### config.mk
export PLATFORM = ihp-sg13g2
export DESIGN_NAME = spram_arbiter
export DESIGN_NICKNAME = d
export VERILOG_FILES = /design/src/rtl/spram_arb_pkg.sv /design/src/rtl/rr_arbiter2.sv /design/src/rtl/spram_arbiter.sv
export SDC_FILE = /design/constraint.sdc
export NUM_CORES = 1
export LEC_CHECK = 0
export BUFFER_PORTS_ARGS = -buffer_cell sg13g2_buf_2
export CORE_MARGIN = 22
export CORE_UTILIZATION = 49
export CTS_BUF_LIST = sg13g2_buf_8
export DETAILED_ROUTE_END_ITERATION = 8
export PLACE_DENSITY = 0.95
export SYNTH_ARGS = -nofsm -noshare
export SYNTH_HDL_FRONTEND = slang
export SYNTH_SLANG_ARGS = --single-unit
### constraint.sdc
create_clock -name in_clock -period 1.2 [get_ports in_clock]
set_input_delay 0.12 -clock in_clock [delete_from_list [all_inputs] [get_ports in_clock]]
set_output_delay 0.12 -clock in_clock [all_outputs]
set_load 0.02 [all_outputs]
### src/rtl/spram_arb_pkg.sv
// Shared types and width defaults for the two-client single-port RAM arbiter.
package spram_arb_pkg;

  localparam int unsigned ADDR_WIDTH = 10;
  localparam int unsigned DATA_WIDTH = 16;

  typedef logic client_id_t;

  typedef struct packed {
    logic       valid;
    client_id_t id;
  } rd_tag_t;

endpackage

### src/rtl/rr_arbiter2.sv
// Two-way grant logic and priority pointer.
// SPRAM_ARB_ROUND_ROBIN_EN selects round-robin; otherwise client 0 always wins.
module rr_arbiter2
  import spram_arb_pkg::*;
(
  input  logic in_clock,
  input  logic in_reset,
  input  logic in_valid_0,
  input  logic in_valid_1,
  output logic out_grant_0,
  output logic out_grant_1,
  output logic out_grant_id
);

`ifdef SPRAM_ARB_ROUND_ROBIN_EN
  client_id_t prio_q;
  client_id_t prio_d;

  always_comb begin
    out_grant_0 = 1'b0;
    out_grant_1 = 1'b0;
    if (!in_reset) begin
      if (in_valid_0 && in_valid_1) begin
        out_grant_0 = (prio_q == 1'b0);
        out_grant_1 = (prio_q == 1'b1);
      end else begin
        out_grant_0 = in_valid_0;
        out_grant_1 = in_valid_1;
      end
    end
    // pointer moves to the loser of every grant
    prio_d = prio_q;
    if (out_grant_0)      prio_d = 1'b1;
    else if (out_grant_1) prio_d = 1'b0;
  end

  always_ff @(posedge in_clock) begin
    if (in_reset) prio_q <= '0;
    else          prio_q <= prio_d;
  end
`else
  always_comb begin
    out_grant_0 = !in_reset && in_valid_0;
    out_grant_1 = !in_reset && in_valid_1 && !in_valid_0;
  end
`endif

  assign out_grant_id = out_grant_1;

endmodule

### src/rtl/spram_arbiter.sv
// Shares one single-port RAM between two clients; read responses are tagged and
// routed back to the issuing client two cycles after grant. Macro: SPRAM_ARB_ROUND_ROBIN_EN.
module spram_arbiter
  import spram_arb_pkg::*;
#(
  parameter int unsigned ADDR_WIDTH = spram_arb_pkg::ADDR_WIDTH,
  parameter int unsigned DATA_WIDTH = spram_arb_pkg::DATA_WIDTH
) (
  input  logic                  in_clock,
  input  logic                  in_reset,
  input  logic                  in_req_valid_0,
  input  logic                  in_req_valid_1,
  output logic                  out_req_ready_0,
  output logic                  out_req_ready_1,
  input  logic                  in_req_write_0,
  input  logic                  in_req_write_1,
  input  logic [ADDR_WIDTH-1:0] in_req_address_0,
  input  logic [ADDR_WIDTH-1:0] in_req_address_1,
  input  logic [DATA_WIDTH-1:0] in_req_data_0,
  input  logic [DATA_WIDTH-1:0] in_req_data_1,
  output logic                  out_rsp_valid_0,
  output logic                  out_rsp_valid_1,
  output logic [DATA_WIDTH-1:0] out_rsp_data_0,
  output logic [DATA_WIDTH-1:0] out_rsp_data_1,
  output logic                  out_ram_enable,
  output logic                  out_ram_write,
  output logic [ADDR_WIDTH-1:0] out_ram_address,
  output logic [DATA_WIDTH-1:0] out_ram_data,
  input  logic [DATA_WIDTH-1:0] in_ram_data
);

  logic       grant_0;
  logic       grant_1;
  client_id_t grant_id;

  rd_tag_t tag1_q, tag1_d;
  rd_tag_t tag2_q, tag2_d;
  logic [DATA_WIDTH-1:0] rsp_data_0_q, rsp_data_0_d;
  logic [DATA_WIDTH-1:0] rsp_data_1_q, rsp_data_1_d;

  rr_arbiter2 u_arb (
    .in_clock     (in_clock),
    .in_reset     (in_reset),
    .in_valid_0   (in_req_valid_0),
    .in_valid_1   (in_req_valid_1),
    .out_grant_0  (grant_0),
    .out_grant_1  (grant_1),
    .out_grant_id (grant_id)
  );

  always_comb begin
    out_req_ready_0 = grant_0;
    out_req_ready_1 = grant_1;
    out_ram_enable  = grant_0 || grant_1;
    out_ram_write   = 1'b0;
    out_ram_address = '0;
    out_ram_data    = '0;
    if (grant_0) begin
      out_ram_write   = in_req_write_0;
      out_ram_address = in_req_address_0;
      out_ram_data    = in_req_data_0;
    end else if (grant_1) begin
      out_ram_write   = in_req_write_1;
      out_ram_address = in_req_address_1;
      out_ram_data    = in_req_data_1;
    end
  end

  // stage1 tracks the RAM read in flight; stage2 marks the cycle its data is presented
  always_comb begin
    tag1_d.valid = out_ram_enable && !out_ram_write;
    tag1_d.id    = grant_id;
    tag2_d       = tag1_q;
    rsp_data_0_d = rsp_data_0_q;
    rsp_data_1_d = rsp_data_1_q;
    if (tag1_q.valid && (tag1_q.id == 1'b0)) rsp_data_0_d = in_ram_data;
    if (tag1_q.valid && (tag1_q.id == 1'b1)) rsp_data_1_d = in_ram_data;
  end

  always_ff @(posedge in_clock) begin
    if (in_reset) begin
      tag1_q       <= '0;
      tag2_q       <= '0;
      rsp_data_0_q <= '0;
      rsp_data_1_q <= '0;
    end else begin
      tag1_q       <= tag1_d;
      tag2_q       <= tag2_d;
      rsp_data_0_q <= rsp_data_0_d;
      rsp_data_1_q <= rsp_data_1_d;
    end
  end

  assign out_rsp_valid_0 = tag2_q.valid && (tag2_q.id == 1'b0);
  assign out_rsp_valid_1 = tag2_q.valid && (tag2_q.id == 1'b1);
  assign out_rsp_data_0  = rsp_data_0_q;
  assign out_rsp_data_1  = rsp_data_1_q;

endmodule

Yosys cells after proc, flatten, opt, wreduce, memory -nomap -nowiden
Index checks and enable logic that the tools add are counted.
{"block": "totals", "elab_cells": 26, "inputBits": 74, "out_inout_bits": 64, "reg_bits": 36}
{"block": "classes", "bitwise_logic": 2, "reduce_logical": 12, "mux": 6}
{"op": "$mux 16", "n": 2}
{"op": "$mux 10", "n": 2}
{"op": "$logic_and 1x1->1", "n": 8}
{"op": "$logic_not 1->1", "n": 3}
{"op": "$mux 1", "n": 2}
{"op": "$not 1->1", "n": 2}
{"op": "$logic_or 1x1->1", "n": 1}

Logic depth before layout (Yosys ltp)
Gate-level depths: netlist of the first run.
{"block": "logic_depth", "ltp_word": 7, "mapped_depth": 6, "mapped_depth_nobuf": 3}

Hierarchy
From an unflattened synthesis of the first run, not the netlist that was laid out.
{"block": "hier_totals", "cells_unflattened": 221, "hier_area_um2": 3442.7}
{"module": "spram_arbiter", "seq_area_each_um2": 1763.6, "n_inst": 1, "area_each_um2": 3399.2, "cells_each": 217}
{"module": "rr_arbiter2", "seq_area_each_um2": 0.0, "n_inst": 1, "area_each_um2": 43.5, "cells_each": 4}

Least setup slack after synthesis of the first run
Ideal clock, no wire load.
{"block": "synth_path", "path_kind": "input port to output port", "start": "input port in_reset", "end": "output port out_ram_address[6]", "arrival_time_ns": 0.655, "path_buffers": 3, "required_ns": 1.080, "stages": 5, "setup_slack_ns": 0.425, "cell_sequence": "buf_8 -> or2_1 -> buf_4 -> buf_4 -> o21ai_1"}
{"block": "synth_via", "elab_chain_len": 5, "elab_cells_between_ends": 6, "cone_classes": "2 x mux; 4 x reduce/logical"}
{"item": "start, declared", "line_no": "spram_arbiter.sv:10", "rtl": "input logic in_reset,"}
{"item": "$logic_not 1->1 (*)", "line_no": "rr_arbiter2.sv:43, rr_arbiter2.sv:44"}
{"item": "$logic_and 1x1->1 (2 in series)", "line_no": "rr_arbiter2.sv:44", "rtl": "out_grant_1 = !in_reset && in_valid_1 && !in_valid_0;"}
{"item": "$mux 10", "line_no": "spram_arbiter.sv:62", "rtl": "end else if (grant_1) begin"}
{"item": "$mux 10 (*)", "line_no": "spram_arbiter.sv:58", "rtl": "if (grant_0) begin"}
{"item": "end, declared", "line_no": "spram_arbiter.sv:27", "rtl": "output logic [ADDR_WIDTH-1:0] out_ram_address,"}
Mark *: on every way between the ends. The rest lies on a longest branch, timed or not.

Final worst setup path of the first run
{"block": "layout_path", "start": "input port in_reset", "end": "output port out_ram_data[11]"}
{"block": "layout_via", "elab_chain_len": 5, "elab_cells_between_ends": 6, "cone_classes": "2 x mux; 4 x reduce/logical"}
{"item": "$logic_not 1->1 (*)", "line_no": "rr_arbiter2.sv:43, rr_arbiter2.sv:44"}
{"item": "$logic_and 1x1->1 (2 in series)", "line_no": "rr_arbiter2.sv:44"}
{"item": "$mux 16", "line_no": "spram_arbiter.sv:62"}
{"item": "$mux 16 (*)", "line_no": "spram_arbiter.sv:58"}
{"item": "end, declared", "line_no": "spram_arbiter.sv:28", "rtl": "output logic [DATA_WIDTH-1:0] out_ram_data,"}
Marked as above.

==> results of run 1 <==
[how the worst max path moves through the flow]
stage                               to  slack (ps)
detailed placement    out_ram_data[11]         240
global placement    out_ram_address[4]         280
global route          out_ram_data[11]         140
CTS                   out_ram_data[11]         230
floorplan           out_ram_address[6]         420
finish                out_ram_data[11]         240
[sequential cells by signal, summed over array words and instances, names as in the netlist]
name	count
tag1_q	2
out_rsp_data_1	16
out_rsp_data_0	16
tag2_q	2
[cell families (layout without fill, tap and decap cells)]
family	after synthesis	after routing	share of synthesized area
flops	36	36	0.4917
compound gates	60	60	0.1517
simple gates	133	133	0.2817
other cells	1	36	0.002023
buf+inv	21	177	0.07284
[worst register-to-register path: cells and delay by family (launching register included)]
kind	cells	stage delay, ps
flip-flops	1	230
AND/OR/NAND/NOR	2	290
AO/OA/AOI/OAI	1	80
buffers and inverters	1	180
[per-layer routing]
| layer | GRT usage | part of all wire | vias to the layer above |
|---|---|---|---|
| Metal5 | 0 | 0 | - |
| Metal2 | 0.2361 | 0.57 | 981 |
| Metal4 | 0 | 0.025 | 0 |
| Metal1 | - | - | 1174 |
| Metal3 | 0.1235 | 0.41 | 53 |
[cell type report]
| class | instances | area, um^2 |
|---|---|---|
| fillers | 326 | 1856 |
| inverters | 2 | 10.89 |
| clock buffers | 9 | 212.3 |
| multi-input cells | 193 | 1555 |
| flip-flops and latches | 36 | 1764 |
| clock inverters | 4 | 21.77 |
| tie cells | 36 | 261.3 |
| repair buffers | 162 | 1424 |
[synth_stat cells]
master	instances	area [um^2]
nand2_1	118	856.4
dfrbpq_1	36	1764
a21oi_1	33	299.4
o21ai_1	27	244.9
buf_1	7	50.80
buf_4	6	87.09
buf_8	4	94.35
nor2b_1	3	27.22
and2_1	2	18.14
buf_2	2	18.14
inv_1	2	10.89
nand2b_1	2	18.14
nor2_1	2	14.52
nor2b_2	2	25.40
nand2_2	1	10.89
nand2b_2	1	14.52
nor3_2	1	16.33
or2_1	1	9.072
tiehi	1	7.258
[metrics by stage]
| step | cell area (um^2) | std cells | total power, mW | utilization | setup WS, ps |
|---|---|---|---|---|---|
| 6_report | 5249 | 442 | 2.912 | 0.7388 | 236.0 |
| 5_1_grt | 5249 | 442 | 3.008 | 0.7388 | 144.8 |
| 4_1_cts | 5249 | 442 | 2.926 | 0.7388 | 232.8 |
| 3_5_place_dp | 5015 | 429 | 2.039 | 0.7058 | 235.7 |
| 3_3_place_gp | 5015 | 429 | 2.027 | 0.7058 | 277.9 |
| 2_1_floorplan | 3841 | 286 | 1.874 | - | 425.0 |
[power by group]
part	switching [mW]	total, mW	internal, mW
sequential	0.0118	1.68	1.67
clock	0.323	0.883	0.559
combinational	0.201	0.349	0.148
==> metrics.cfg, run 1 <==
[run_status]
status=completed

[setup_path]
r2r_start=tag1_q[0]
cp_slowest_cell=buf_1
critical_path.top_delay_family=buffers and inverters
path_buf_inv=3
end_kind=output pin
crit_top_cell=buf_2
cp.depth=6
crit_chain=buf_2 > nor2b_2 > buf_1 > nand2_1 > o21ai_1 > buf_2
slowest_delay_ps=200
critical_path.reg2reg.endpoint=out_rsp_data_1[0]
worst-path-max-fanout=8
cp.required_ps=1080
critPathLaunch=in_reset
path_class=primary input to output pin
critPathLaunchType=primary input
rrSetupSlack_ps=300
r2r_cells=4
arrival_ps=840

[floorplan]
rows=22
die_w_um=129.6
core_um2=7105
start_util=0.5049
pin_count=138
die_area_um2=16790
dieHeight_um=129.6
nWellTaps=0

[global_routing]
grt_util_all_layers=0.08630
grt_max_degree=9
antenna_found_initial=0
grt-ovfl-total=0
grt_pass1_wl_um=15160
grt_pass1_vias=2134

[final_layout]
final_cell_mix=buf_2, nand2_1, dfrbpq_1, tiehi, a21oi_1
layout_commonest_cell=buf_2
drive_gt1_frac=0.3416
syn_to_final_growth_pct=46.33
n_antenna_cell=0
layout.nets=514

[routing]
wl_metal3_um=4282
via_count=2208
dr_wl_metal4_um=261
wl_metal2_um=5962
antenna_left=0
vias_per_cell=4.995
routed_wl_um=10510
drtIter0Drc=90
avgRoutedWirePerCell_um=23.77
firstDrtPassIters=4
drc=0

[clock_network]
cts_buffers=9
htreeDepth=3
cts_sinks=36
cts_resized=0
clk_pin_slew_ps=30
cts_setup_buffers=0
clock_latency_ps=170
cts_tree=built
cts-root-buf=buf_8
cts-hold-fix-buffers=0
cts_max_path_buffers=2

[sta]
worst_pin_slew_ps=164.1
max_freq_mhz=1037
slew_headroom=0.9346
hold_ws_ps=130.1
grt_setup_unrepaired=no
fin_worst_skew_ps=2.339
min_period_ps=964.0
fanout_violations=0
final.setup.tns_ps=0
final_max_slew_viol_count=0
post-route-period-util=0.8034
setup_viol=0
hold_viol=0

[synth]
seq_area_frac_synth=0.4917
netlist_area_um2=3587
ys_types=19
syn_inst=251
synth_warnings=1
avgSynthCellArea_um2=14.29
synth_seq_cells=36

[power]
power.density_nw_per_um2=554.7
p_leak_nw=152.7
ir_drop_mv=4.461

[placement]
place_congestion=0.6388
io_buffers=137
place_hpwl_um=9035

[flow_run]
cap_violations=0

[worst_hold_path]
hold_start=in_ram_data[9]
hold_end=out_rsp_data_0[9]
worst_hold_path_type=primary input to flip-flop
hold-path-cell-count=3

No activity file was read; power rests on OpenSTA's default activity.
==> inputs of run 2 (changes only) <==
CORE_UTILIZATION = 46   (was 49)
clock period = 1 ns   (was 1.2 ns; I/O delays follow)
==> metrics.cfg, run 2 (synthesized netlist as in run 1, its figures left out) <==
[run_status]
status=completed

[sta]
hold_viol=0
fanout_violations=0
grt_setup_unrepaired=no
post-route-period-util=0.9169
final_max_slew_viol_count=0
min_period_ps=916.9
slew_headroom=0.9297
final.setup.tns_ps=0
setup_viol=0
worst_pin_slew_ps=176.3
fin_worst_skew_ps=2.762
max_freq_mhz=1091

[worst_hold_path]
hold_end=out_rsp_data_0[11]
hold-path-cell-count=3
hold_start=in_ram_data[11]
worst_hold_path_type=primary input to flip-flop

[final_layout]
finalNonFillerCells=443
fin_util=0.6909
final_cell_mix=buf_2, nand2_1, dfrbpq_1, tiehi, a21oi_1
layout_commonest_cell=buf_2
syn_to_final_growth_pct=47.09
layout.nets=515
n_antenna_cell=0
drive_gt1_frac=0.3589
nFillCells=374

[setup_path]
cp_slowest_cell=buf_1
r2r_start=tag1_q[0]
path_buf_inv=3
crit_chain=buf_2 > nor2b_2 > buf_1 > nand2_1 > o21ai_1 > buf_2
path_class=primary input to output pin
critPathLaunchType=primary input
r2r_cells=4
worst-path-max-fanout=8
critical_path.top_delay_family=buffers and inverters
slowest_delay_ps=200
cp.depth=6
crit_top_cell=buf_2
rrSetupSlack_ps=100
cp.required_ps=900
critical_path.reg2reg.endpoint=out_rsp_data_1[7]
arrival_ps=820
end_kind=output pin

[routing]
drtIter0Drc=113
via_count=2226
vias_per_cell=5.025
antenna_left=0
firstDrtPassIters=4
routed_wl_um=10440
wl_metal3_um=4477
drc=0
dr_wl_metal4_um=379
avgRoutedWirePerCell_um=23.57
wl_metal2_um=5583

[power]
p_total_mw=3.492
power.density_nw_per_um2=661.9
ir_drop_mv=8.483
p_leak_nw=184.0

[clock_network]
cts_tree=built
cts_setup_buffers=0
clock_latency_ps=170
cts-root-buf=buf_8
cts_sinks=36
clk_pin_slew_ps=30
cts_max_path_buffers=2
cts_buffers=9
htreeDepth=3

[placement]
io_buffers=137
dp_cells=430
place_hpwl_um=9030
place_congestion=0.6460

[global_routing]
grt_pass1_wl_um=15520
grt_max_degree=9
grt_pass1_vias=2196
grt-ovfl-total=0
antenna_found_initial=0
grt_util_all_layers=0.08299

[floorplan]
rows=23
core_um2=7637
die_area_um2=17500
start_util=0.4697
nWellTaps=0
pin_count=138
die_w_um=132.3
dieHeight_um=132.3

[flow_run]
cap_violations=0

run 2: changes by cell type in the layout (fill, tap and decap cells not counted), sizes merged:
| cell | previous run | this run |
|---|---|---|
| buf | 171 | 172 |
run 2: final cells by class:
type / count / area, um^2 / share of cell area
clock buffers: 9 / 212.3 / 0.04023
clock inverters: 4 / 21.77 / 0.004127
repair buffers: 163 / 1452 / 0.2751
multi-input cells: 193 / 1555 / 0.2947
tie cells: 36 / 261.3 / 0.04952
inverters: 2 / 10.89 / 0.002063
flip-flops and latches: 36 / 1764 / 0.3343
run 2: timing repair:
action	CTS	global route
endpoints found under the setup margin	0	1
gates resized for setup	0	1
hold buffers	0	0
hold endpoints to repair	0	0
run 2: worst min-delay path, stage by stage:
cell,delay (ps)
buf_2,60
nand2_1,30
a21oi_1,50
run 2: report_power, final:
group,internal (mW),total [mW],switching (mW)
sequential,2.00,2.02,0.0143
clock,0.671,1.05,0.380
combinational,0.182,0.424,0.242
run 2: stage by stage:
stage / cell area (um^2) / setup WS (ps) / hold slack (ps)
2_1_floorplan: 3841 / 265.0 / 200.9
3_3_place_gp: 5040 / 149.5 / 275.5
3_5_place_dp: 5040 / 80.21 / 282.8
4_1_cts: 5274 / 79.38 / 96.63
5_1_grt: 5276 / 3.110 / 102.7
6_report: 5276 / 83.14 / 108.8
run 2: metal layers:
metal / vias up / track usage / part of all wire
Metal1: 1181 / - / -
Metal2: 995 / 0.2162 / 0.53
Metal3: 50 / 0.1252 / 0.43
Metal4: 0 / 0.002146 / 0.036
Metal5: - / 0 / 0
run 2: worst max-delay path by stage:
stage	to	start
2_1_floorplan	out_ram_address[6]	in_reset
3_3_place_gp	out_ram_address[4]	in_req_valid_0
3_5_place_dp	out_ram_address[4]	in_req_valid_0
4_1_cts	out_ram_address[4]	in_req_valid_0
5_1_grt	out_rsp_data_1[7]	tag1_q[0]
6_report	out_ram_data[1]	in_req_valid_0
==> inputs of run 3 (changes only) <==
CORE_UTILIZATION = 41   (was 46)
PLACE_DENSITY = 0.9   (was 0.95)
clock period = 0.8 ns   (was 1 ns; I/O delays follow)
==> metrics.cfg, run 3 (synthesized netlist as in run 1, its figures left out) <==
[flow_run]
cap_violations=0

[placement]
place_ws_ps=-31.61
place_congestion=0.6429
place_hpwl_um=9330
io_buffers=137

[clock_network]
cts_buffers=9
clk_pin_slew_ps=30
cts_sinks=36
cts_max_path_buffers=2
clock_latency_ps=170
cts-root-buf=buf_8
htreeDepth=3
cts-hold-fix-buffers=0
cts_tree=built

[global_routing]
grt_pass1_vias=2266
grt_util_all_layers=0.07862
grt_max_degree=9
antenna_found_initial=0
grt_pass1_wl_um=16290
grt-ovfl-total=0

[sta]
fin_ws_ps=4.066
fin_worst_skew_ps=2.659
post-route-period-util=0.9949
final.setup.tns_ps=0
min_period_ps=795.9
slew_headroom=0.9421
max_freq_mhz=1256
final_max_slew_viol_count=0
hold_viol=0
hold_ws_ps=87.72
fanout_violations=0
setup_viol=0
worst_pin_slew_ps=145.1

[routing]
vias_per_cell=5.011
drtIter0Drc=141
avgRoutedWirePerCell_um=24.65
drc=0
firstDrtPassIters=4
antenna_left=0
routed_wl_um=11120
via_count=2260

[worst_hold_path]
worst_hold_path_type=primary input to flip-flop

[setup_path]
end_kind=output pin
path_class=primary input to output pin
cp.required_ps=720
worst-path-max-fanout=6
arrival_ps=720
critPathLaunchType=primary input

[final_layout]
layout.nets=523
nFillCells=451
drive_gt1_frac=0.3969
layout_commonest_cell=buf_2
syn_to_final_growth_pct=52.81
n_antenna_cell=0
final_cell_mix=buf_2, nand2_1, tiehi, dfrbpq_1, a21oi_1

[power]
power.density_nw_per_um2=807.6
ir_drop_mv=6.008
p_total_mw=4.427
p_leak_nw=221.6

[floorplan]
core_um2=8448
dieHeight_um=137.5
die_w_um=137.5
start_util=0.4246
nWellTaps=0
pin_count=138
die_area_um2=18920
rows=24

[run_status]
status=completed

## run 3: metal layers
metal	wire, um	GRT usage	vias to the layer above	part of all wire
Metal1	-	-	1198	-
Metal2	5729	0.1924	1008	0.52
Metal3	5072	0.1283	54	0.46
Metal4	314	0.001711	0	0.028
Metal5	0	0	-	0
## run 3: report_power, final
group / internal [mW] / total [mW] / switching (mW)
combinational: 0.264 / 0.583 / 0.318
sequential: 2.50 / 2.52 / 0.0175
clock: 0.839 / 1.32 / 0.483
## run 3: critical path, stage by stage
cell and delay [ps]:
buf_2 60, nor2b_2 140, buf_8 110, buf_8 80, nand2_2 50, o21ai_1 60, buf_2 140
## run 3: cell type report
| cell class | instances | area (um^2) | share of cell area |
|---|---|---|---|
| Tie cell | 36 | 261.3 | 0.04767 |
| Inverter | 2 | 10.89 | 0.001986 |
| Clock inverter | 4 | 21.77 | 0.003972 |
| Clock buffer | 9 | 212.3 | 0.03873 |
| Timing Repair Buffer | 171 | 1635 | 0.2982 |
| Multi-Input combinational cell | 193 | 1573 | 0.2870 |
| Sequential cell | 36 | 1767 | 0.3224 |
## run 3: stage by stage
step	instances	cell area, um^2	utilization
2_1_floorplan	286	3841	-
3_3_place_gp	433	5098	0.6035
3_5_place_dp	433	5098	0.6035
4_1_cts	448	5372	0.6360
5_1_grt	451	5481	0.6488
6_report	451	5481	0.6488
## run 3: final timing paths
check                            end  slack (ps)              start  cells after the start
setup / recovery     out_ram_data[9]           4     in_req_valid_0                      7
hold / removal     out_rsp_data_0[8]          90     in_ram_data[8]                      3
setup reg to reg  out_rsp_data_0[12]          60          tag1_q[0]                      4
hold reg to reg    out_rsp_data_0[2]         300  out_rsp_data_0[2]                      2
## run 3: timing repair
item                                    in CTS  in global routing
hold endpoints to repair                     0                  0
endpoints found under the setup margin       8                 54
setup buffers                                2                  4
gates resized for setup                      7                 15
